The PDK used here is IHP SG13G2 with a modified .lib file: the timing, capacitance and power values were changed, while the .lef, .gds and wire RC files are unchanged. All results below are for the modified .lib, and differ from what the original PDK gives.

### src/rtl/decimal_key_pkg.sv
// -----------------------------------------------------------------------------
// decimal_key_pkg
// Shared types and constants for the decimal key accumulator.
//   state_t     : accumulator FSM states
//   bcd_digit_t : one packed BCD digit
//   DIGIT_ERR   : code the key decoder returns when no key line is set
// -----------------------------------------------------------------------------
package decimal_key_pkg;

   typedef enum logic [1:0] {
      IDLE,
      DEBOUNCE,
      WAIT_RELEASE,
      HOLD
   } state_t;

   typedef logic [3:0] bcd_digit_t;

   // Not a valid BCD digit, so it can never be mistaken for a real key.
   localparam bcd_digit_t DIGIT_ERR = 4'hF;

endpackage : decimal_key_pkg

### src/rtl/onehot10_to_bcd.sv
// -----------------------------------------------------------------------------
// onehot10_to_bcd
// Combinational decoder from ten one-hot key lines to a BCD digit.
// When several lines are set, the lowest-numbered one wins.
//   key       in  [9:0]  key lines, bit k = digit k
//   digit     out        BCD code of the winning line, DIGIT_ERR if none set
//   onehot_ok out        exactly one key line is set
// -----------------------------------------------------------------------------
module onehot10_to_bcd
   import decimal_key_pkg::*;
(
   input  logic [9:0] key,
   output bcd_digit_t digit,
   output logic       onehot_ok
);

   // NOTE: every always_comb output gets a default before any branch, so no
   // path leaves it unassigned and no latch is inferred.
   always_comb begin
      digit = DIGIT_ERR;
      // Walk from the top down so the lowest set bit is the last assignment.
      for (int k = 9; k >= 0; k--) begin
         if (key[k]) digit = bcd_digit_t'(k);
      end
   end

   // x & (x-1) clears the lowest set bit; zero afterwards means one bit only.
   assign onehot_ok = (key != 10'd0) && ((key & (key - 10'd1)) == 10'd0);

endmodule : onehot10_to_bcd

### src/rtl/decimal_key_accumulator.sv
// -----------------------------------------------------------------------------
// decimal_key_accumulator
// Debounces a ten-key decimal keypad, shifts accepted digits into a packed BCD
// register and publishes the number with a valid/ready handshake.
//
// Parameters
//   DIGITS          BCD digits held (1..8)
//   DEBOUNCE_CYCLES consecutive stable cycles needed to accept a key (2..65535)
// Ports
//   clk, rst_n      clock (rising edge), asynchronous active-low reset
//   key_in   [9:0]  one-hot key lines, already synchronised to clk
//   enter           publish the accumulated number
//   clear           synchronous clear, overrides everything else
//   out_ready       consumer accepts bcd_out
//   bcd_out         packed BCD number, digit 0 in [3:0]
//   digit_count     number of digits entered
//   out_valid       bcd_out is published
//   overflow        sticky: a digit was dropped because the register was full
//   key_err         (only with MULTI_HOT_REJECT_EN) one-cycle pulse when a
//                   multi-hot key pattern is rejected
//
// Build option
//   MULTI_HOT_REJECT_EN  reject non-one-hot key patterns and add key_err;
//                        without it the lowest set key line wins.
// -----------------------------------------------------------------------------
module decimal_key_accumulator
   import decimal_key_pkg::*;
#(
   parameter int DIGITS          = 4,
   parameter int DEBOUNCE_CYCLES = 16
) (
   input  logic                         clk,
   input  logic                         rst_n,
   input  logic [9:0]                   key_in,
   input  logic                         enter,
   input  logic                         clear,
   input  logic                         out_ready,
   output logic [4*DIGITS-1:0]          bcd_out,
   output logic [$clog2(DIGITS+1)-1:0]  digit_count,
   output logic                         out_valid,
   output logic                         overflow
`ifdef MULTI_HOT_REJECT_EN
   ,
   output logic                         key_err
`endif
);

   localparam int BW    = 4 * DIGITS;
   localparam int CW    = $clog2(DIGITS + 1);
   localparam int CNT_W = 16;

   localparam logic [CW-1:0]    FULL_COUNT = CW'(DIGITS);
   localparam logic [CNT_W-1:0] STABLE_MAX = CNT_W'(DEBOUNCE_CYCLES);

   state_t             state_q, state_d;
   logic [9:0]         pat_q, pat_d;
   bcd_digit_t         code_q, code_d;
   logic [CNT_W-1:0]   cnt_q, cnt_d;
   logic [BW-1:0]      bcd_q, bcd_d;
   logic [CW-1:0]      count_q, count_d;
   logic               ovf_q, ovf_d;

   bcd_digit_t         key_digit;
   logic               onehot_ok;
   logic               key_ok;
   logic               key_reject;
   logic [CNT_W-1:0]   cnt_inc;

   onehot10_to_bcd u_decode (
      .key       (key_in),
      .digit     (key_digit),
      .onehot_ok (onehot_ok)
   );

`ifdef MULTI_HOT_REJECT_EN
   assign key_ok = onehot_ok;
`else
   // Any nonzero pattern is usable; the decoder already picks the lowest line.
   assign key_ok = 1'b1;
   logic unused_onehot_ok;
   assign unused_onehot_ok = onehot_ok;
`endif

   // Never overflows: cnt_q stays below DEBOUNCE_CYCLES while debouncing.
   assign cnt_inc = cnt_q + CNT_W'(1);

   // ---------------------------------------------------------------------------
   // Next-state and datapath
   // ---------------------------------------------------------------------------
   always_comb begin
      state_d    = state_q;
      pat_d      = pat_q;
      code_d     = code_q;
      cnt_d      = cnt_q;
      bcd_d      = bcd_q;
      count_d    = count_q;
      ovf_d      = ovf_q;
      key_reject = 1'b0;

      if (clear) begin
         state_d = IDLE;
         cnt_d   = '0;
         bcd_d   = '0;
         count_d = '0;
         ovf_d   = 1'b0;
      end else begin
         unique case (state_q)
            IDLE: begin
               if (enter && (count_q != '0)) begin
                  state_d = HOLD;
               end else if (key_in != 10'd0) begin
                  if (key_ok) begin
                     // The capture cycle is the first stable cycle.
                     pat_d   = key_in;
                     code_d  = key_digit;
                     cnt_d   = CNT_W'(1);
                     state_d = DEBOUNCE;
                  end else begin
                     key_reject = 1'b1;
                  end
               end
            end

            DEBOUNCE: begin
               if (key_in == pat_q) begin
                  cnt_d = cnt_inc;
                  if (cnt_inc == STABLE_MAX) begin
                     state_d = WAIT_RELEASE;
                     if (count_q == FULL_COUNT) begin
                        ovf_d = 1'b1;
                     end else begin
                        bcd_d   = (bcd_q << 4) | BW'(code_q);
                        count_d = count_q + CW'(1);
                     end
                  end
               end else begin
                  state_d = IDLE;
               end
            end

            WAIT_RELEASE: begin
               if (key_in == 10'd0) state_d = IDLE;
            end

            HOLD: begin
               if (out_ready) begin
                  state_d = IDLE;
                  bcd_d   = '0;
                  count_d = '0;
                  ovf_d   = 1'b0;
               end
            end

            default: state_d = IDLE;
         endcase
      end
   end

   // ---------------------------------------------------------------------------
   // State registers
   // ---------------------------------------------------------------------------
   // NOTE: sequential state uses non-blocking assignments so every register
   // samples the pre-edge values, independent of statement order.
   always_ff @(posedge clk or negedge rst_n) begin
      if (!rst_n) begin
         state_q <= IDLE;
         pat_q   <= '0;
         code_q  <= DIGIT_ERR;
         cnt_q   <= '0;
         bcd_q   <= '0;
         count_q <= '0;
         ovf_q   <= 1'b0;
      end else begin
         state_q <= state_d;
         pat_q   <= pat_d;
         code_q  <= code_d;
         cnt_q   <= cnt_d;
         bcd_q   <= bcd_d;
         count_q <= count_d;
         ovf_q   <= ovf_d;
      end
   end

`ifdef MULTI_HOT_REJECT_EN
   // Pulse once per rejected press rather than every cycle it is held.
   logic reject_seen_q;
   always_ff @(posedge clk or negedge rst_n) begin
      if (!rst_n) begin
         reject_seen_q <= 1'b0;
         key_err       <= 1'b0;
      end else begin
         reject_seen_q <= key_reject;
         key_err       <= key_reject && !reject_seen_q;
      end
   end
`else
   logic unused_key_reject;
   assign unused_key_reject = key_reject;
`endif

   assign bcd_out     = bcd_q;
   assign digit_count = count_q;
   assign overflow    = ovf_q;
   // Valid is exactly "number is being offered", i.e. the HOLD state.
   assign out_valid   = (state_q == HOLD);

endmodule : decimal_key_accumulator
### config.mk
export PLATFORM = ihp-sg13g2
export DESIGN_NAME = decimal_key_accumulator
export DESIGN_NICKNAME = d
export VERILOG_FILES = /design/src/rtl/decimal_key_pkg.sv /design/src/rtl/onehot10_to_bcd.sv /design/src/rtl/decimal_key_accumulator.sv
export SDC_FILE = /design/constraint.sdc
export NUM_CORES = 1
export LEC_CHECK = 0
export ABC_CLOCK_PERIOD_IN_PS = 4340
export BUFFER_PORTS_ARGS = -buffer_cell sg13g2_buf_2
export CORE_ASPECT_RATIO = 0.5
export CORE_MARGIN = 35
export CORE_UTILIZATION = 52
export DETAILED_ROUTE_END_ITERATION = 10
export GPL_TIMING_DRIVEN = 0
export LIB_FILES = /design/modified/sg13g2_stdcell_typ_1p20V_25C.lib
export PLACE_DENSITY_LB_ADDON = 0.08
export SLEW_MARGIN = 20
export SYNTH_ARGS = -nofsm -noshare
export SYNTH_HDL_FRONTEND = slang
export SYNTH_SLANG_ARGS = --single-unit
### constraint.sdc
create_clock -name clk -period 4.34 [get_ports clk]
set_input_delay 0.868 -clock clk [delete_from_list [all_inputs] [get_ports clk]]
set_output_delay 0.868 -clock clk [all_outputs]
set_load 0.01 [all_outputs]
### ihp-sg13g2_excerpts/config.mk
# Some lines of ihp-sg13g2/config.mk
# The design's config.mk overrides what is set with ?=.
export DONT_USE_CELLS += \
sg13g2_lgcp_1 \
sg13g2_sighold \
sg13g2_slgcp_1 \
sg13g2_dfrbp_2
export IO_PLACER_V ?= Metal2
export IO_PLACER_H ?= Metal3
export MIN_ROUTING_LAYER    ?= Metal2
export MAX_ROUTING_LAYER    ?= Metal5
### ihp-sg13g2_excerpts/tech.lef
# Some lines of ihp-sg13g2/lef/sg13g2_tech.lef
LAYER Metal1
  TYPE ROUTING ;
  DIRECTION HORIZONTAL ;
  PITCH 0.42 ;
  WIDTH 0.16 ;
END Metal1
LAYER Metal2
  TYPE ROUTING ;
  DIRECTION VERTICAL ;
  PITCH 0.48 ;
  WIDTH 0.20 ;
END Metal2
LAYER Metal3
  TYPE ROUTING ;
  DIRECTION HORIZONTAL ;
  PITCH 0.42 ;
  WIDTH 0.20 ;
END Metal3
LAYER Metal4
  TYPE ROUTING ;
  DIRECTION VERTICAL ;
  PITCH 0.48 ;
  WIDTH 0.20 ;
END Metal4
LAYER Metal5
  TYPE ROUTING ;
  DIRECTION HORIZONTAL ;
  PITCH 0.42 ;
  WIDTH 0.20 ;
END Metal5
# Some lines of ihp-sg13g2/lef/sg13g2_stdcell.lef
SITE CoreSite
  CLASS CORE ;
  SIZE 0.48 BY 3.78 ;
END CoreSite
### ihp-sg13g2_excerpts/setRC.tcl
# Some lines of ihp-sg13g2/setRC.tcl
# kohm/um and pF/um, for estimates until the routed wires are extracted.
set_layer_rc -layer Metal2 -resistance 2.53519E-03 -capacitance 1.69121E-04
set_layer_rc -layer Metal3 -resistance 1.54329E-03 -capacitance 1.82832E-04
set_layer_rc -layer Metal4 -resistance 6.31424E-04 -capacitance 1.66454E-04
set_layer_rc -layer Metal5 -resistance 6.84051E-04 -capacitance 8.57431E-05
set_wire_rc -signal -resistance 2.07259E-03 -capacitance 1.73072E-04
set_wire_rc -clock -resistance 2.48603E-03 -capacitance 1.44812E-04
### ihp-sg13g2_excerpts/modified/cells.lib
/* modified .lib (not the original values) */
/* Excerpt of the modified library that the flow read. It holds, for a selection of cell families,
   the type with the most instances after synthesis of run 1. Some cells of the worst setup path
   after layout of run 1 are included. Delay tables are given for some arcs of that path, cut to the
   rows and columns near its slews and loads. Of an arc's conditions, only those that set its delay
   on the path are kept. The other tables are samples, cut to their first index points. Other cells,
   attributes and tables are omitted. */
/* /design/modified/sg13g2_stdcell_typ_1p20V_25C.lib (modified) */
library (sg13g2_stdcell_typ_1p20V_25C) {
  delay_model : table_lookup;
  capacitive_load_unit (1,pf);
  leakage_power_unit : "1pW";
  time_unit : "1ns";
  voltage_unit : "1V";
  nom_voltage : 1.2;
  power_lut_template (POWER_7x7ds1) {
    variable_1 : input_transition_time;
    variable_2 : total_output_net_capacitance;
  }
  lu_table_template (TIMING_DELAY_7x7ds1) {
    variable_1 : input_net_transition;
    variable_2 : total_output_net_capacitance;
  }
  power_lut_template (passive_POWER_7x1ds1) {
    variable_1 : input_transition_time;
  }
  cell (sg13g2_a21o_1) {
    area : 12.7008;
    cell_leakage_power : 186.789;
    pin (X) {
      direction : "output";
      function : "((A1*A2)+B1)";
      max_capacitance : 0.3;
      timing () {
        related_pin : "A1";
        timing_sense : positive_unate;
        timing_type : combinational;
        cell_rise (TIMING_DELAY_7x7ds1) {
          index_1 ("0.0186, 0.0966");
          index_2 ("0.001, 0.0234, 0.039");
          values ( \
            "0.145384, 0.272628, 0.351851", \
            "0.209957, 0.337426, 0.416612" \
          );
        }
      }
    }
    pin (A1) {
      direction : "input";
      capacitance : 0.00241865;
    }
    pin (A2) {
      direction : "input";
      capacitance : 0.00249853;
    }
    pin (B1) {
      direction : "input";
      capacitance : 0.00234215;
    }
  }
  cell (sg13g2_and2_1) {
    area : 9.072;
    cell_leakage_power : 282.101;
    pin (X) {
      direction : "output";
      function : "(A*B)";
      max_capacitance : 0.3;
      timing () {
        related_pin : "A";
        timing_sense : positive_unate;
        timing_type : combinational;
        cell_rise (TIMING_DELAY_7x7ds1) {
          index_1 ("0.0186, 0.0966, 0.174");
          index_2 ("0.001, 0.0234");
          values ( \
            "0.0775681, 0.158046", \
            "0.11523, 0.196847", \
            "0.139945, 0.222528" \
          );
        }
      }
    }
    pin (A) {
      direction : "input";
      capacitance : 0.00213575;
    }
    pin (B) {
      direction : "input";
      capacitance : 0.00213034;
    }
  }
  cell (sg13g2_buf_1) {
    area : 7.2576;
    cell_leakage_power : 201.88;
    pin (X) {
      direction : "output";
      function : "A";
      max_capacitance : 0.3;
    }
    pin (A) {
      direction : "input";
      capacitance : 0.00215022;
    }
  }
  cell (sg13g2_buf_8) {
    area : 23.5872;
    pin (X) {
      direction : "output";
      function : "A";
      max_capacitance : 2.4;
      timing () {
        related_pin : "A";
        timing_sense : positive_unate;
        timing_type : combinational;
        cell_fall (TIMING_DELAY_7x7ds1) {
          index_1 ("0.174, 0.3294");
          index_2 ("0.001, 0.1872");
          values ( \
            "0.179909, 0.27915", \
            "0.231371, 0.33765" \
          );
        }
      }
    }
    pin (A) {
      direction : "input";
      capacitance : 0.00813749;
    }
  }
  cell (sg13g2_dfrbpq_1) {
    area : 48.9888;
    cell_leakage_power : 1245.66;
    pin (Q) {
      direction : "output";
      function : "IQ";
      max_capacitance : 0.3;
      timing () {
        related_pin : "CLK";
        timing_sense : non_unate;
        timing_type : rising_edge;
        cell_rise (TIMING_DELAY_7x7ds1) {
          index_1 ("0.0186, 0.0966, 0.174");
          index_2 ("0.0234, 0.039");
          values ( \
            "0.427603, 0.511203", \
            "0.501225, 0.585049", \
            "0.550532, 0.634335" \
          );
        }
      }
    }
    pin (CLK) {
      direction : "input";
      capacitance : 0.00246502;
      internal_power () {
        rise_power (passive_POWER_7x1ds1) {
          index_1 ("0.0186, 0.0966");
          values ( \
            "0.0124829, 0.0120464" \
          );
        }
      }
    }
    pin (D) {
      direction : "input";
      capacitance : 0.00126346;
    }
    pin (RESET_B) {
      direction : "input";
      capacitance : 0.00452713;
    }
    ff (IQ,IQN) {
      clear : "RESET_B'";
      clocked_on : "CLK";
      next_state : "D";
    }
  }
  cell (sg13g2_inv_1) {
    area : 5.4432;
    cell_leakage_power : 124.746;
    pin (Y) {
      direction : "output";
      function : "!(A)";
      max_capacitance : 0.3;
      timing () {
        related_pin : "A";
        timing_sense : negative_unate;
        timing_type : combinational;
        cell_rise (TIMING_DELAY_7x7ds1) {
          index_1 ("0.0186, 0.0966, 0.174");
          index_2 ("0.001, 0.0234, 0.039");
          values ( \
            "0.0322866, 0.133288, 0.201175", \
            "0.0625384, 0.199985, 0.270577", \
            "0.0776511, 0.252817, 0.331642" \
          );
        }
      }
    }
    pin (A) {
      direction : "input";
      capacitance : 0.00286745;
    }
  }
  cell (sg13g2_mux2_1) {
    area : 18.144;
    cell_leakage_power : 522.239;
    pin (X) {
      direction : "output";
      function : "(!S*A0)+(S*A1)";
      max_capacitance : 0.3;
      timing () {
        related_pin : "S";
        timing_sense : negative_unate;
        timing_type : combinational;
        when : "(A0 * !A1)";
        cell_rise (TIMING_DELAY_7x7ds1) {
          index_1 ("0.174, 0.3294, 0.6408");
          index_2 ("0.001, 0.0234");
          values ( \
            "0.191617, 0.269949", \
            "0.224834, 0.303238", \
            "0.270766, 0.349439" \
          );
        }
      }
      internal_power () {
        related_pin : "S";
        rise_power (POWER_7x7ds1) {
          index_1 ("0.0186, 0.0966");
          index_2 ("0.001, 0.0234");
          values ( \
            "0.011709, 0.0122", \
            "0.0115912, 0.0120573" \
          );
        }
      }
    }
    pin (A0) {
      direction : "input";
      capacitance : 0.00239127;
    }
    pin (A1) {
      direction : "input";
      capacitance : 0.00248076;
    }
    pin (S) {
      direction : "input";
      capacitance : 0.00434327;
    }
  }
  cell (sg13g2_nand2_1) {
    area : 7.2576;
    cell_leakage_power : 138.93;
    pin (Y) {
      direction : "output";
      function : "!(A*B)";
      max_capacitance : 0.3;
    }
    pin (A) {
      direction : "input";
      capacitance : 0.00331882;
    }
    pin (B) {
      direction : "input";
      capacitance : 0.00342484;
    }
  }
  cell (sg13g2_nand3b_1) {
    area : 12.7008;
    pin (Y) {
      direction : "output";
      function : "!(!A_N*B*C)";
      max_capacitance : 0.3;
      timing () {
        related_pin : "C";
        timing_sense : negative_unate;
        timing_type : combinational;
        cell_fall (TIMING_DELAY_7x7ds1) {
          index_1 ("0.174, 0.3294, 0.6408, 1.263");
          index_2 ("0.001, 0.0234");
          values ( \
            "0.156972, 0.389663", \
            "0.192888, 0.458728", \
            "0.240314, 0.573578", \
            "0.298942, 0.752042" \
          );
        }
      }
    }
    pin (A_N) {
      direction : "input";
      capacitance : 0.00255594;
    }
    pin (B) {
      direction : "input";
      capacitance : 0.00341905;
    }
    pin (C) {
      direction : "input";
      capacitance : 0.00343832;
    }
  }
  cell (sg13g2_nor3_1) {
    area : 9.072;
    cell_leakage_power : 167.348;
    pin (Y) {
      direction : "output";
      function : "!(A+B+C)";
      max_capacitance : 0.3;
    }
    pin (A) {
      direction : "input";
      capacitance : 0.00316153;
    }
    pin (B) {
      direction : "input";
      capacitance : 0.00317337;
    }
    pin (C) {
      direction : "input";
      capacitance : 0.0030437;
    }
  }
  cell (sg13g2_nor4_2) {
    area : 21.7728;
    pin (Y) {
      direction : "output";
      function : "!(A+B+C+D)";
      max_capacitance : 0.6;
      timing () {
        related_pin : "B";
        timing_sense : negative_unate;
        timing_type : combinational;
        cell_rise (TIMING_DELAY_7x7ds1) {
          index_1 ("0.3294, 0.6408, 1.263");
          index_2 ("0.001, 0.0468");
          values ( \
            "0.232608, 0.638394", \
            "0.269941, 0.735824", \
            "0.312272, 0.888046" \
          );
        }
      }
    }
    pin (A) {
      direction : "input";
      capacitance : 0.00604682;
    }
    pin (B) {
      direction : "input";
      capacitance : 0.00600302;
    }
    pin (C) {
      direction : "input";
      capacitance : 0.00595566;
    }
    pin (D) {
      direction : "input";
      capacitance : 0.00581067;
    }
  }
  cell (sg13g2_o21ai_1) {
    area : 9.072;
    cell_leakage_power : 164.632;
    pin (Y) {
      direction : "output";
      function : "!((A1+A2)*B1)";
      max_capacitance : 0.3;
      timing () {
        related_pin : "A1";
        timing_sense : negative_unate;
        timing_type : combinational;
        cell_rise (TIMING_DELAY_7x7ds1) {
          index_1 ("0.0186, 0.0966, 0.174");
          index_2 ("0.001, 0.0234");
          values ( \
            "0.131678, 0.440545", \
            "0.187836, 0.504383", \
            "0.224351, 0.559017" \
          );
        }
      }
      internal_power () {
        related_pin : "B1";
        rise_power (POWER_7x7ds1) {
          index_1 ("0.0186, 0.0966");
          index_2 ("0.001, 0.0234, 0.039");
          values ( \
            "0.00186423, 0.00242956, 0.00242117", \
            "0.00169541, 0.00216974, 0.00221264" \
          );
        }
      }
    }
    pin (A1) {
      direction : "input";
      capacitance : 0.00360756;
    }
    pin (A2) {
      direction : "input";
      capacitance : 0.00357444;
    }
    pin (B1) {
      direction : "input";
      capacitance : 0.0034343;
    }
  }
  cell (sg13g2_or4_1) {
    area : 14.5152;
    cell_leakage_power : 146.449;
    pin (X) {
      direction : "output";
      function : "(A+B+C+D)";
      max_capacitance : 0.3;
      timing () {
        related_pin : "A";
        timing_sense : positive_unate;
        timing_type : combinational;
        cell_rise (TIMING_DELAY_7x7ds1) {
          index_1 ("0.0186, 0.0966, 0.174");
          index_2 ("0.001, 0.0234");
          values ( \
            "0.110106, 0.223621", \
            "0.180327, 0.293592", \
            "0.22885, 0.344129" \
          );
        }
      }
    }
    pin (A) {
      direction : "input";
      capacitance : 0.00217379;
    }
    pin (B) {
      direction : "input";
      capacitance : 0.00209761;
    }
    pin (C) {
      direction : "input";
      capacitance : 0.00207009;
    }
    pin (D) {
      direction : "input";
      capacitance : 0.00200112;
    }
  }
  cell (sg13g2_xnor2_1) {
    area : 14.5152;
    cell_leakage_power : 278.517;
    pin (Y) {
      direction : "output";
      function : "!(A^B)";
      max_capacitance : 0.3;
      timing () {
        related_pin : "A";
        timing_sense : non_unate;
        timing_type : combinational;
        cell_rise (TIMING_DELAY_7x7ds1) {
          index_1 ("0.0186, 0.0966");
          index_2 ("0.001, 0.0234");
          values ( \
            "0.104984, 0.359781", \
            "0.15814, 0.421865" \
          );
        }
      }
    }
    pin (A) {
      direction : "input";
      capacitance : 0.00579044;
    }
    pin (B) {
      direction : "input";
      capacitance : 0.00524096;
    }
  }
}
The following results are with the modified .lib, not the original.
# Use of the excerpt's cells after synthesis of run 1

Cells by type:

| library cell                  | number | total area (µm²) |
|---|---|---|
| dfrbpq_1                      | 52     | 2547.4 |
| o21ai_1                       | 27     | 244.9 |
| nand2_1                       | 25     | 181.4 |
| mux2_1                        | 22     | 399.2 |
| inv_1                         | 22     | 119.8 |
| nor3_1                        | 21     | 190.5 |
| a21o_1                        | 15     | 190.5 |
| and2_1                        | 15     | 136.1 |
| xnor2_1                       | 11     | 159.7 |
| buf_1                         | 9      | 65.3 |
| nor4_2                        | 3      | 65.3 |
| or4_1                         | 3      | 43.5 |
| buf_8                         | 1      | 23.6 |
| nand3b_1                      | 1      | 12.7 |
| types not in the excerpt (17) | 79     | 825.4 |
| all cells                     | 306    | 5205.3 |

# Worst setup path after layout of run 1, arc by arc

Loads are pin plus wire capacitance. Wire resistance can move a delay away from a plain table lookup.

Path type: reg2reg
Launch clock arrival: 0.2594 ns

Arcs:

| library cell | pins   | transitions | input wire delay (ns) | input transition (ns) | fanout | load (pF) | arc delay (ns) | output arrival (ns) |
|---|---|---|---|---|---|---|---|---|
| dfrbpq_1     | CLK->Q | rise->rise  | 0.0000                | 0.0444                | 6      | 0.0264    | 0.4678         | 0.7271 |
| nand4_1      | B->Y   | rise->fall  | 0.0002                | 0.2177                | 4      | 0.0240    | 0.5109         | 1.2382 |
| nor4_2       | B->Y   | fall->rise  | 0.0004                | 0.4555                | 5      | 0.0293    | 0.5131         | 1.7517 |
| mux2_2       | S->X   | rise->fall  | 0.0006                | 0.4386                | 4      | 0.0172    | 0.3262         | 2.0786 |
| o21ai_1      | A1->Y  | fall->rise  | 0.0001                | 0.0667                | 4      | 0.0204    | 0.4375         | 2.5162 |
| nand3b_1     | C->Y   | rise->fall  | 0.0002                | 0.5186                | 1      | 0.0098    | 0.3429         | 2.8593 |
| buf_8        | A->X   | fall->fall  | 0.0001                | 0.2296                | 7      | 0.0522    | 0.2261         | 3.0855 |
| buf_16       | A->X   | fall->fall  | 0.0007                | 0.0598                | 3      | 0.0167    | 0.1230         | 3.2093 |
| buf_1        | A->X   | fall->fall  | 0.0003                | 0.0296                | 8      | 0.0502    | 0.2480         | 3.4576 |
| mux2_1       | S->X   | fall->rise  | 0.0009                | 0.2299                | 1      | 0.0038    | 0.2132         | 3.6717 |

Arrival: 3.6718 ns
Data required time: 4.3699 ns
Path slack: 0.6981 ns

The following results are with the modified .lib, not the original.
==> results of run 1 <==
path summary, 6_finish.rpt:
kind                             start  cells after the start  slack, ns     endpoint
setup / recovery              cnt_q[0]                      9       0.70   bcd_out[5]
hold / removal             bcd_out[13]                      1       0.55  bcd_out[13]
setup reg to reg              cnt_q[0]                      9       0.70   bcd_out[5]
hold reg to reg            bcd_out[13]                      1       0.55  bcd_out[13]
max in group asynchronous        rst_n                      4       2.12     pat_q[9]
min in group asynchronous        rst_n                      2       1.16     cnt_q[5]
cell usage after synthesis:
cell type  number
a21o_1         15
a21oi_1        15
a21oi_2         1
a22oi_1         5
and2_1         15
and3_1          1
and4_1          2
buf_1           9
buf_16          1
buf_2           2
buf_4           1
buf_8           1
dfrbpq_1       52
inv_1          22
mux2_1         22
mux2_2          2
nand2_1        25
nand2b_1        7
nand3_1        12
nand3b_1        1
nand4_1         8
nor2_1          8
nor2_2          1
nor2b_1         2
nor3_1         21
nor4_1          8
nor4_2          3
o21ai_1        27
or2_1           3
or4_1           3
xnor2_1        11
worst max-delay path: stages (launching register included):
cell      delay, ns
dfrbpq_1       0.47
nand4_1        0.51
nor4_2         0.51
mux2_2         0.33
o21ai_1        0.44
nand3b_1       0.34
buf_8          0.23
buf_16         0.12
buf_1          0.25
mux2_1         0.21
final cells by class:
type	instances	area, um^2
repair buffers	54	455.4
multi-input cells	218	2371
flip-flops and latches	52	2547
fillers	448	3159
inverters	22	119.8
clock buffers	13	248.6
plain buffers	14	166.9
cell usage in the layout, fill, tap and decap left out, drive strengths merged:
| master | netlist | final |
|---|---|---|
| and3 | 1 | 1 |
| mux2 | 24 | 24 |
| and2 | 15 | 15 |
| or2 | 3 | 3 |
| a21o | 15 | 15 |
| o21ai | 27 | 27 |
| nand3b | 1 | 1 |
| nand3 | 12 | 12 |
| dfrbpq | 52 | 52 |
| and4 | 2 | 2 |
| nor4 | 11 | 11 |
| buf | 14 | 81 |
| nand2 | 25 | 25 |
| nand2b | 7 | 7 |
| nand4 | 8 | 8 |
| xnor2 | 11 | 11 |
| a22oi | 5 | 5 |
| or4 | 3 | 3 |
| inv | 22 | 22 |
| nor2b | 2 | 2 |
| nor2 | 9 | 9 |
| nor3 | 21 | 21 |
| a21oi | 16 | 16 |
metal layers:
layer   track usage (%)  vias to the layer above
Metal5                0                        -
Metal4                0                        0
Metal3            8.268                       65
Metal2            10.16                     1131
Metal1                -                     1257
power by group through the flow:
stage	clock [mW]	combinational, mW	sequential, mW
2_1_floorplan	0	0.0726	0.795
3_3_place_gp	0	0.110	0.796
3_5_place_dp	0	0.118	0.797
4_1_cts	0.312	0.118	0.787
5_1_grt	0.325	0.127	0.789
6_report	0.307	0.117	0.787
cells by family (layout without fill, tap and decap cells):
| logic type | Yosys count | in the layout | synth area share (%) |
|---|---|---|---|
| and+or+nand+nor | 120 | 120 | 21.75 |
| AOI/OAI and AO/OA | 63 | 63 | 12.30 |
| DFF | 52 | 52 | 48.94 |
| buffers and inverters | 36 | 103 | 5.507 |
| muxes | 24 | 24 | 8.435 |
| xor gates and xnor gates | 11 | 11 | 3.067 |
sequential cells by signal, indices dropped and copies added (netlist names):
name / count
bcd_out: 16
cnt_q: 16
pat_q: 10
code_q: 4
digit_count: 3
state_q: 2
overflow: 1
==> metrics.md, run 1 <==
| Metric | Value |
|---|---|
| Outcome | `completed` |
| Leakage power | `between 500 and 600 nW` |
| First-pass GRT wire length | `15.83 mm` |
| DP HPWL | `8.276 mm` |
| Switching share of power | `between 10 and 15%` |
| Pin count of the biggest net entering global routing | `9` |
| Core area | `roughly 0.009 mm^2` |
| Final Non-Filler Cells | `373` |
| # port buffers | `35` |
| Combinational power share | `approximately 9.7%` |
| Cell count after synthesis | `a little over 300` |
| Internal Power | `approximately 1.0 mW` |
| Top cells by area, synth | `dfrbpq_1, mux2_1, o21ai_1` |
| Vias/cell | `6.576` |
| GR Overflow Total | `0` |
| Hold buffer count at cts | `0` |
| Minimum clock period | `around 3.6 ns` |
| Avg Synthesized Cell Area | `17.01 um^2` |
| Final setup violation count | `0` |
| Util after Layout | `between 60% and 70%` |
| Total power | `about 1.2 mW` |
| Worst hold slack | `0.5487 ns` |
| Share of the synthesized area in the top cell type | `about half` |
| Sink Count | `52` |
| Initial antenna violation count | `0` |
| Post-Syn Area | `around 0.0052 mm^2` |
| N_diodes | `0` |
| Crit share post-route | `83.92%` |
| RSZ-0062 raised after global routing | `false` |
| IO Pins | `36` |
| Area post-placement | `roughly 0.0057 mm^2` |
| Post-synthesis sequential area ratio | `roughly half` |
| Slew headroom | `between 70% and 80%` |
| Die area | `0.02977 mm^2` |
| Net count after synthesis | `around 320` |
| Max VDD drop | `around 2600 uV` |
| Crit Path Class | `reg2reg` |
| Die width | `~210 um` |
| HP Class | `reg2reg` |
| Clock power share | `between 20% and 30%` |
| PwrDens | `between 200 and 250 mW/mm^2` |
| Synth Warn # | `1` |
| First-pass iteration count of the detailed router | `4` |
| Final WL | `10.27 mm` |
| Top Metal Used | `Metal4` |
| CTS tree | `done` |
| Switch Pwr | `177.5 uW` |
| Setup TNS | `0 ns` |
| # rows | `17` |
| Final Hold Violating Endpoints | `0` |
| Worst slew pin tran | `a little over 0.5 ns` |
| DRC | `0` |
| Initial Util | `~57%` |
| Final Net Count | `about 390` |
| Post-Place Cells | `360` |
| Fin Clk Skew | `0.005024 ns` |
| Vias | `approximately 2500` |
| Max_cap viols | `0` |
| Slew Viols, Final | `0` |
| Crit end category | `flop` |
| Vias in the first global route | `between 2000 and 2500` |
| Clk slew on worst S/H paths | `around 0.040 ns` |
| Metal2 wire length | `between 4 and 5 mm` |
| Startpoint types | `flop` |
| Crit path setup slack, layout | `0.6981 ns` |
| Post-DRT Antenna Nets | `0` |
| Netlist cell types | `31` |
| TritonCTS buffer count | `9` |
| Routed wl Metal4 | `between 300 and 400 um` |
| Tapcell Cnt | `0` |
| Initial drt markers | `roughly 100` |
| Clk root buf | `buf_8` |
| Setup bufs post-CTS | `0` |
| Share of layout cells above drive strength 1 | `~16%` |
| Pre-CTS setup slack | `roughly 0.59 ns` |
| Metal3 wire len | `between 5 and 6 mm` |
| Area growth, synth to finish | `13.52%` |
| Routed len/inst | `27.52 um` |
| All-layer global routing usage | `around 4.6%` |
| Crit path DAT | `~3.7 ns` |
| Clock tree buffer depth | `2` |
| CP Max Fanout | `8` |
| Max-fanout violation count | `0` |
| Die H | `between 100 and 150 um` |
| Required @ worst endpoint | `around 4.4 ns` |
| Finished Cell Area | `slightly below 0.006 mm^2` |
| Later-pin clock latency in the skew report | `between 0.2 and 0.3 ns` |
| Synth Register Bits | `52` |
| Routability cong. | `about 0.51` |
| F_max | `roughly 0.27 GHz` |
| CTS resizes | `0` |
| Flop pwr share | `approximately two thirds` |
| Leading area contributor after synthesis | `dfrbpq_1` |
| Htree depth | `3` |
Note: power is estimated with default switching activity, not from simulation.
==> run 2: changes to the inputs <==
--- a/config.mk
+++ b/config.mk
@@ -5,7 +5,7 @@
 export SDC_FILE = /design/constraint.sdc
 export NUM_CORES = 1
 export LEC_CHECK = 0
-export ABC_CLOCK_PERIOD_IN_PS = 4340
+export ABC_CLOCK_PERIOD_IN_PS = 3500
 export BUFFER_PORTS_ARGS = -buffer_cell sg13g2_buf_2
 export CORE_ASPECT_RATIO = 0.5
 export CORE_MARGIN = 35
==> constraint.sdc (replaced) <==
create_clock -name clk -period 3.5 [get_ports clk]
set_input_delay 0.7 -clock clk [delete_from_list [all_inputs] [get_ports clk]]
set_output_delay 0.7 -clock clk [all_outputs]
set_load 0.01 [all_outputs]
The following results are with the modified .lib, not the original.
==> metrics.md, run 2 (synthesis gave the netlist of run 1 again) <==
| Metric | Value |
|---|---|
| Outcome | `completed` |
| Max-fanout violation count | `0 (unchanged)` |
| Leading cell type in the layout, fill and taps excluded | `dfrbpq_1` |
| Switch Pwr | `221.5 uW (+25%)` |
| Initial Util | `57.40% (unchanged)` |
| IO Pins | `36 (unchanged)` |
| Crit end category | `flop` |
| Die area | `0.02977 mm^2 (unchanged)` |
| HP Class | `reg2reg` |
| TritonCTS buffer count | `9 (unchanged)` |
| Clk slew on worst S/H paths | `0.04 ns (about the same)` |
| Max_cap viols | `0 (unchanged)` |
| Area post-placement | `0.005661 mm^2 (unchanged)` |
| RSZ-0062 raised after global routing | `false` |
| Leakage power | `506.7 nW (-1.2%)` |
| Tapcell Cnt | `0 (unchanged)` |
| PwrDens | `252.6 mW/mm^2 (+23%)` |
| Pin count of the biggest net entering global routing | `9 (unchanged)` |
| Internal Power | `1.281 mW (+24%)` |
| Worst hold slack | `0.5476 ns (-0.001048 ns)` |
| Slew Viols, Final | `0 (unchanged)` |
| Startpoint types | `primary input` |
| CP max stage delay | `0.49 ns (-0.02 ns)` |
| CTS tree | `done` |
| Die width | `211.5 um (unchanged)` |
| Fill cells | `449 (+0.22%)` |
| Minimum clock period | `between 3 and 4 ns` |
| # port buffers | `35 (unchanged)` |
| Final Net Count | `391 (+1.3%)` |
| Later-pin clock latency in the skew report | `0.26 ns (about the same)` |
| # rows | `17 (unchanged)` |
| All-layer global routing usage | `4.575% (+0.013 points)` |
| Combinational power share | `9.7% (about the same)` |
| Fin Clk Skew | `0.005696 ns (+0.0006712 ns)` |
| Final Hold Violating Endpoints | `0 (unchanged)` |
| Most frequent cells in the layout | `dfrbpq_1, buf_2, buf_1` |
| Final WL | `10.39 mm (+1.2%)` |
| CP Buf/Inv Count | `4 (+1)` |
| Initial drt markers | `118 (+17%)` |
| Flop pwr share | `64.9% (about the same)` |
| Routed len/inst | `27.49 um (-0.13%)` |
| Core area | `0.009068 mm^2 (unchanged)` |
| CTS resizes | `0 (unchanged)` |
| Required @ worst endpoint | `3.53 ns (-0.84 ns)` |
| Crit share post-route | `94.83%` |
| Routability cong. | `0.5097 (unchanged)` |
| Switching share of power | `14.74% (+0.074 points)` |
| GR Overflow Total | `0 (unchanged)` |
| F_max | `around 0.3 GHz` |
| Finished Cell Area | `0.005949 mm^2 (+0.68%)` |
| Max VDD drop | `3263 uV (+24%)` |
| First-pass iteration count of the detailed router | `4 (unchanged)` |
| Clk root buf | `buf_8` |
| N_diodes | `0 (unchanged)` |
| DRC | `0 (unchanged)` |
| CP Cell Sequence | `buf_2 > xnor2_1 > nand4_1 > nor4_2 > o21ai_1 > nand3b_1 > buf_8 > buf_16 > buf_1 > mux2_1` |
| Vias in the first global route | `2491 (+0.32%)` |
| Area growth, synth to finish | `14.29%` |
| Initial antenna violation count | `0 (unchanged)` |
| Post-DRT Antenna Nets | `0 (unchanged)` |
| Htree depth | `3 (unchanged)` |
| First-pass GRT wire length | `15.87 mm (+0.27%)` |
| Slowest-stage cell, CP | `nand4_1` |
| Die H | `140.8 um (unchanged)` |
| Share of layout cells above drive strength 1 | `16.40% (+0.32 points)` |
| Crit path DAT | `3.35 ns (-0.32 ns)` |
| Clock power share | `25.4% (about the same)` |
| Sink Count | `52 (unchanged)` |
| CP Max Fanout | `8 (unchanged)` |
| Delay-heaviest family, CP | `simple AND/OR/NAND/NOR gates` |
| Vias/cell | `6.458 (-1.8%)` |
| Vias | `2441 (-0.49%)` |
| Worst slew pin tran | `0.4496 ns (-0.06895 ns)` |
| Slew headroom | `82.07% (+2.7 points)` |
| Clock tree buffer depth | `2 (unchanged)` |
| Final setup violation count | `0 (unchanged)` |
| DP HPWL | `8.276 mm (unchanged)` |
| Crit Path Class | `in2reg` |
[run 2: cell types whose count changed in the layout (fill, tap and decap cells not counted)]
cell / previous run / this run
buf_1: 28 / 31
buf_2: 41 / 43
[run 2: timing repair]
action	4_1_cts	5_1_grt
endpoints found under the hold margin	0	0
setup buffers	2	3
hold buffers	0	0
endpoints found under the setup margin	8	8
pin swaps	1	1
[run 2: routing by layer]
layer	routed length, um	up-vias	GRT usage [%]	share of wire [%]
Metal5	0	-	0	0
Metal2	4981	1120	10.18	48
Metal1	-	1264	-	-
Metal4	275	0	0	2.6
Metal3	5132	57	8.303	49
[run 2: worst register-to-register path, stage by stage, from the launching register on]
cell	delay, ns
dfrbpq_1	0.47
nand4_1	0.24
buf_2	0.19
nor4_2	0.39
mux2_2	0.32
o21ai_1	0.18
buf_2	0.22
nand3b_1	0.21
buf_8	0.20
buf_16	0.12
buf_1	0.25
mux2_1	0.21
[run 2: area by class of cell]
type | count | area [um^2] | share of cell area [%]
multi-input cells | 218 | 2371 | 39.86
clock buffers | 13 | 248.6 | 4.178
inverters | 22 | 119.8 | 2.013
plain buffers | 14 | 166.9 | 2.806
flip-flops and latches | 52 | 2547 | 42.82
repair buffers | 59 | 495.3 | 8.326
[run 2: stage by stage]
step | setup TNS (ns) | setup slack [ns] | cells | power, mW | util (%)
after floorplan | 0 | 0.7571 | 306 | 1.076 | -
after global placement | 0 | 0.2551 | 341 | 1.124 | 60.90
after detailed placement | -0.8664 | -0.08188 | 360 | 1.134 | 62.43
after CTS | 0 | 0.07287 | 375 | 1.509 | 65.35
after global routing | 0 | 0.02459 | 378 | 1.540 | 65.61
final | 0 | 0.1810 | 378 | 1.503 | 65.61
[run 2: power groups by stage]
| stage | Combinational [mW] | Sequential (mW) | Clock (mW) |
|---|---|---|---|
| after global routing | 0.158 | 0.979 | 0.404 |
| after CTS | 0.146 | 0.976 | 0.387 |
| after global placement | 0.137 | 0.987 | 0 |
| after floorplan | 0.0900 | 0.986 | 0 |
| final | 0.146 | 0.976 | 0.381 |
| after detailed placement | 0.146 | 0.988 | 0 |
[run 2: path summary, 6_finish.rpt]
check | end | cells past startpoint | startpoint | slack, ns
max | bcd_out[5] | 10 | key_in[0] | 0.18
max reg2reg | bcd_out[5] | 11 | cnt_q[0] | 0.26
min | bcd_out[12] | 1 | bcd_out[12] | 0.55
min reg2reg | bcd_out[12] | 1 | bcd_out[12] | 0.55
min in group asynchronous | cnt_q[5] | 2 | rst_n | 0.99
max in group asynchronous | code_q[0] | 4 | rst_n | 1.45
==> run 3: changes to the inputs <==
--- a/config.mk
+++ b/config.mk
@@ -5,7 +5,7 @@
 export SDC_FILE = /design/constraint.sdc
 export NUM_CORES = 1
 export LEC_CHECK = 0
-export ABC_CLOCK_PERIOD_IN_PS = 3500
+export ABC_CLOCK_PERIOD_IN_PS = 3300
 export BUFFER_PORTS_ARGS = -buffer_cell sg13g2_buf_2
 export CORE_ASPECT_RATIO = 0.5
 export CORE_MARGIN = 35
@@ -18,3 +18,4 @@
 export SYNTH_ARGS = -nofsm -noshare
 export SYNTH_HDL_FRONTEND = slang
 export SYNTH_SLANG_ARGS = --single-unit
+export TNS_END_PERCENT = 10
==> constraint.sdc (replaced) <==
create_clock -name clk -period 3.3 [get_ports clk]
set_input_delay 0.66 -clock clk [delete_from_list [all_inputs] [get_ports clk]]
set_output_delay 0.66 -clock clk [all_outputs]
set_load 0.01 [all_outputs]
The following results are with the modified .lib, not the original.
==> metrics.md, run 3 (synthesis gave the netlist of run 1 again) <==
| Metric | Value |
|---|---|
| Leakage power | `500.0 nW (-1.3%)` |
| Most frequent cells in the layout | `dfrbpq_1, buf_2, buf_1` |
| CTS resizes | `0 (unchanged)` |
| Clk root buf | `buf_8` |
| Core area | `0.009068 mm^2 (unchanged)` |
| Die area | `0.02977 mm^2 (unchanged)` |
| # rows | `17 (unchanged)` |
| Later-pin clock latency in the skew report | `0.26 ns (about the same)` |
| Die width | `211.5 um (unchanged)` |
| Post-DRT Antenna Nets | `0 (unchanged)` |
| Clock tree buffer depth | `2 (unchanged)` |
| Startpoint types | `primary input` |
| Max_cap viols | `0 (unchanged)` |
| Minimum clock period | `between 3 and 4 ns` |
| Share of layout cells above drive strength 1 | `16.36% (-0.038 points)` |
| CP Cell Sequence | `buf_2 > xnor2_1 > nand4_1 > buf_2 > nor4_2 > o21ai_1 > nand3b_1 > buf_8 > buf_16 > buf_1 > mux2_1` |
| Routability cong. | `0.5097 (unchanged)` |
| Pin count of the biggest net entering global routing | `9 (unchanged)` |
| Slowest-stage cell, CP | `nor4_2` |
| Area post-placement | `0.005661 mm^2 (unchanged)` |
| CP Max Fanout | `8 (unchanged)` |
| Initial antenna violation count | `0 (unchanged)` |
| First-pass iteration count of the detailed router | `4 (unchanged)` |
| Max VDD drop | `3453 uV (+5.8%)` |
| Final setup violation count | `0 (unchanged)` |
| Max-fanout violation count | `0 (unchanged)` |
| Tapcell Cnt | `0 (unchanged)` |
| Finished Cell Area | `0.006002 mm^2 (+0.88%)` |
| DP HPWL | `8.276 mm (unchanged)` |
| Fin Clk Skew | `0.004649 ns (-0.001046 ns)` |
| CP Buf/Inv Count | `5 (+1)` |
| First-pass GRT wire length | `15.88 mm (about the same)` |
| Htree depth | `3 (unchanged)` |
| Initial drt markers | `116 (-1.7%)` |
| Worst slew pin tran | `0.4051 ns (-0.04451 ns)` |
| Slew headroom | `83.84% (+1.8 points)` |
| Leading cell type in the layout, fill and taps excluded | `dfrbpq_1` |
| Delay-heaviest family, CP | `buffers and inverters` |
| Final WL | `10.38 mm (-0.12%)` |
| Crit Path Class | `in2reg` |
| Final Net Count | `398 (+1.8%)` |
| PwrDens | `265.6 mW/mm^2 (+5.2%)` |
| Worst path most repeated cell | `buf_2` |
| Util after Layout | `66.19% (+0.58 points)` |
| GR Overflow Total | `0 (unchanged)` |
| CP max stage delay | `0.30 ns (-0.19 ns)` |
| Initial Util | `57.40% (unchanged)` |
| Vias | `2500 (+2.4%)` |
| Area growth, synth to finish | `15.30%` |
| N_diodes | `0 (unchanged)` |
| # port buffers | `35 (unchanged)` |
| Vias in the first global route | `2490 (-0.040%)` |
| IO Pins | `36 (unchanged)` |
| HP Class | `reg2reg` |
| All-layer global routing usage | `4.575% (unchanged)` |
| TritonCTS buffer count | `9 (unchanged)` |
| Crit path setup slack, layout | `0.1516 ns (-0.02938 ns)` |
| DRC | `0 (unchanged)` |
| Final Hold Violating Endpoints | `0 (unchanged)` |
| Crit share post-route | `between 90% and 100%` |
| Final Non-Filler Cells | `385 (+1.9%)` |
| Post-Place Cells | `360 (unchanged)` |
| Crit path DAT | `3.18 ns (-0.17 ns)` |
| Required @ worst endpoint | `3.33 ns (-0.20 ns)` |
| Clk slew on worst S/H paths | `0.04 ns (about the same)` |
| Routed len/inst | `26.96 um (-1.9%)` |
| Hold buffer count at cts | `0 (unchanged)` |
| Outcome | `completed` |
| Slew Viols, Final | `0 (unchanged)` |
| Crit end category | `flop` |
| Pre-CTS setup slack | `-0.2764 ns (-0.1945 ns)` |
| Setup TNS | `0 ns (unchanged)` |
| Die H | `140.8 um (unchanged)` |
| Sink Count | `52 (unchanged)` |
| F_max | `around 0.32 GHz` |
| Vias/cell | `6.494 (+0.55%)` |
| CTS tree | `done` |
[run 3: cell types whose count changed in the layout (fill, tap and decap cells not counted), sizes merged]
cell and change:
buf +7
[run 3: path summary, 6_finish.rpt]
| kind | start | end | slack, ns | depth (start not counted) |
|---|---|---|---|---|
| setup / recovery | key_in[6] | bcd_out[5] | 0.15 | 11 |
| hold / removal | bcd_out[13] | bcd_out[13] | 0.55 | 1 |
| setup reg to reg | cnt_q[0] | bcd_out[5] | 0.26 | 10 |
| hold reg to reg | bcd_out[13] | bcd_out[13] | 0.55 | 1 |
| max in group asynchronous | rst_n | pat_q[9] | 1.27 | 4 |
| min in group asynchronous | rst_n | cnt_q[5] | 0.95 | 2 |
[run 3: per-layer routing]
layer | vias up | routed length (um) | track usage (%)
Metal5 | - | 0 | 0
Metal4 | 0 | 330 | 0
Metal3 | 74 | 5109 | 8.314
Metal1 | 1279 | - | -
Metal2 | 1147 | 4938 | 10.16
[run 3: area by class of cell]
| type | instances | area [um^2] |
|---|---|---|
| Buffer | 14 | 166.9 |
| Multi-Input combinational cell | 218 | 2371 |
| Timing Repair Buffer | 66 | 547.9 |
| Clock buffer | 13 | 248.6 |
| Sequential cell | 52 | 2547 |
| Inverter | 22 | 119.8 |
| Fill cell | 447 | 3066 |
[run 3: worst register-to-register path: stages, from the launching register on]
cell      delay [ns]
dfrbpq_1        0.46
nand4_1         0.24
buf_2           0.19
nor4_2          0.20
mux2_2          0.29
o21ai_1         0.31
nand3b_1        0.31
buf_8           0.22
buf_16          0.12
buf_1           0.25
mux2_1          0.21
[run 3: per-stage QoR]
stage                     total power, mW  hold WS, ns
after global placement              1.192       0.5205
after detailed placement            1.203       0.5316
after global routing                1.635       0.5700
after CTS                           1.601       0.5582
final                               1.594       0.5487
after floorplan                     1.141       0.5085
[run 3: repair_timing]
item                                    4_1_cts  5_1_grt
endpoints found under the setup margin        8       18
pin swaps                                     2        5
setup buffers                                 3        9
[run 3: report_power, final]
group | internal [mW] | switching, mW
Combinational | 0.0867 | 0.0708
Clock | 0.258 | 0.143
Sequential | 1.02 | 0.0195
Total | 1.36 | 0.234
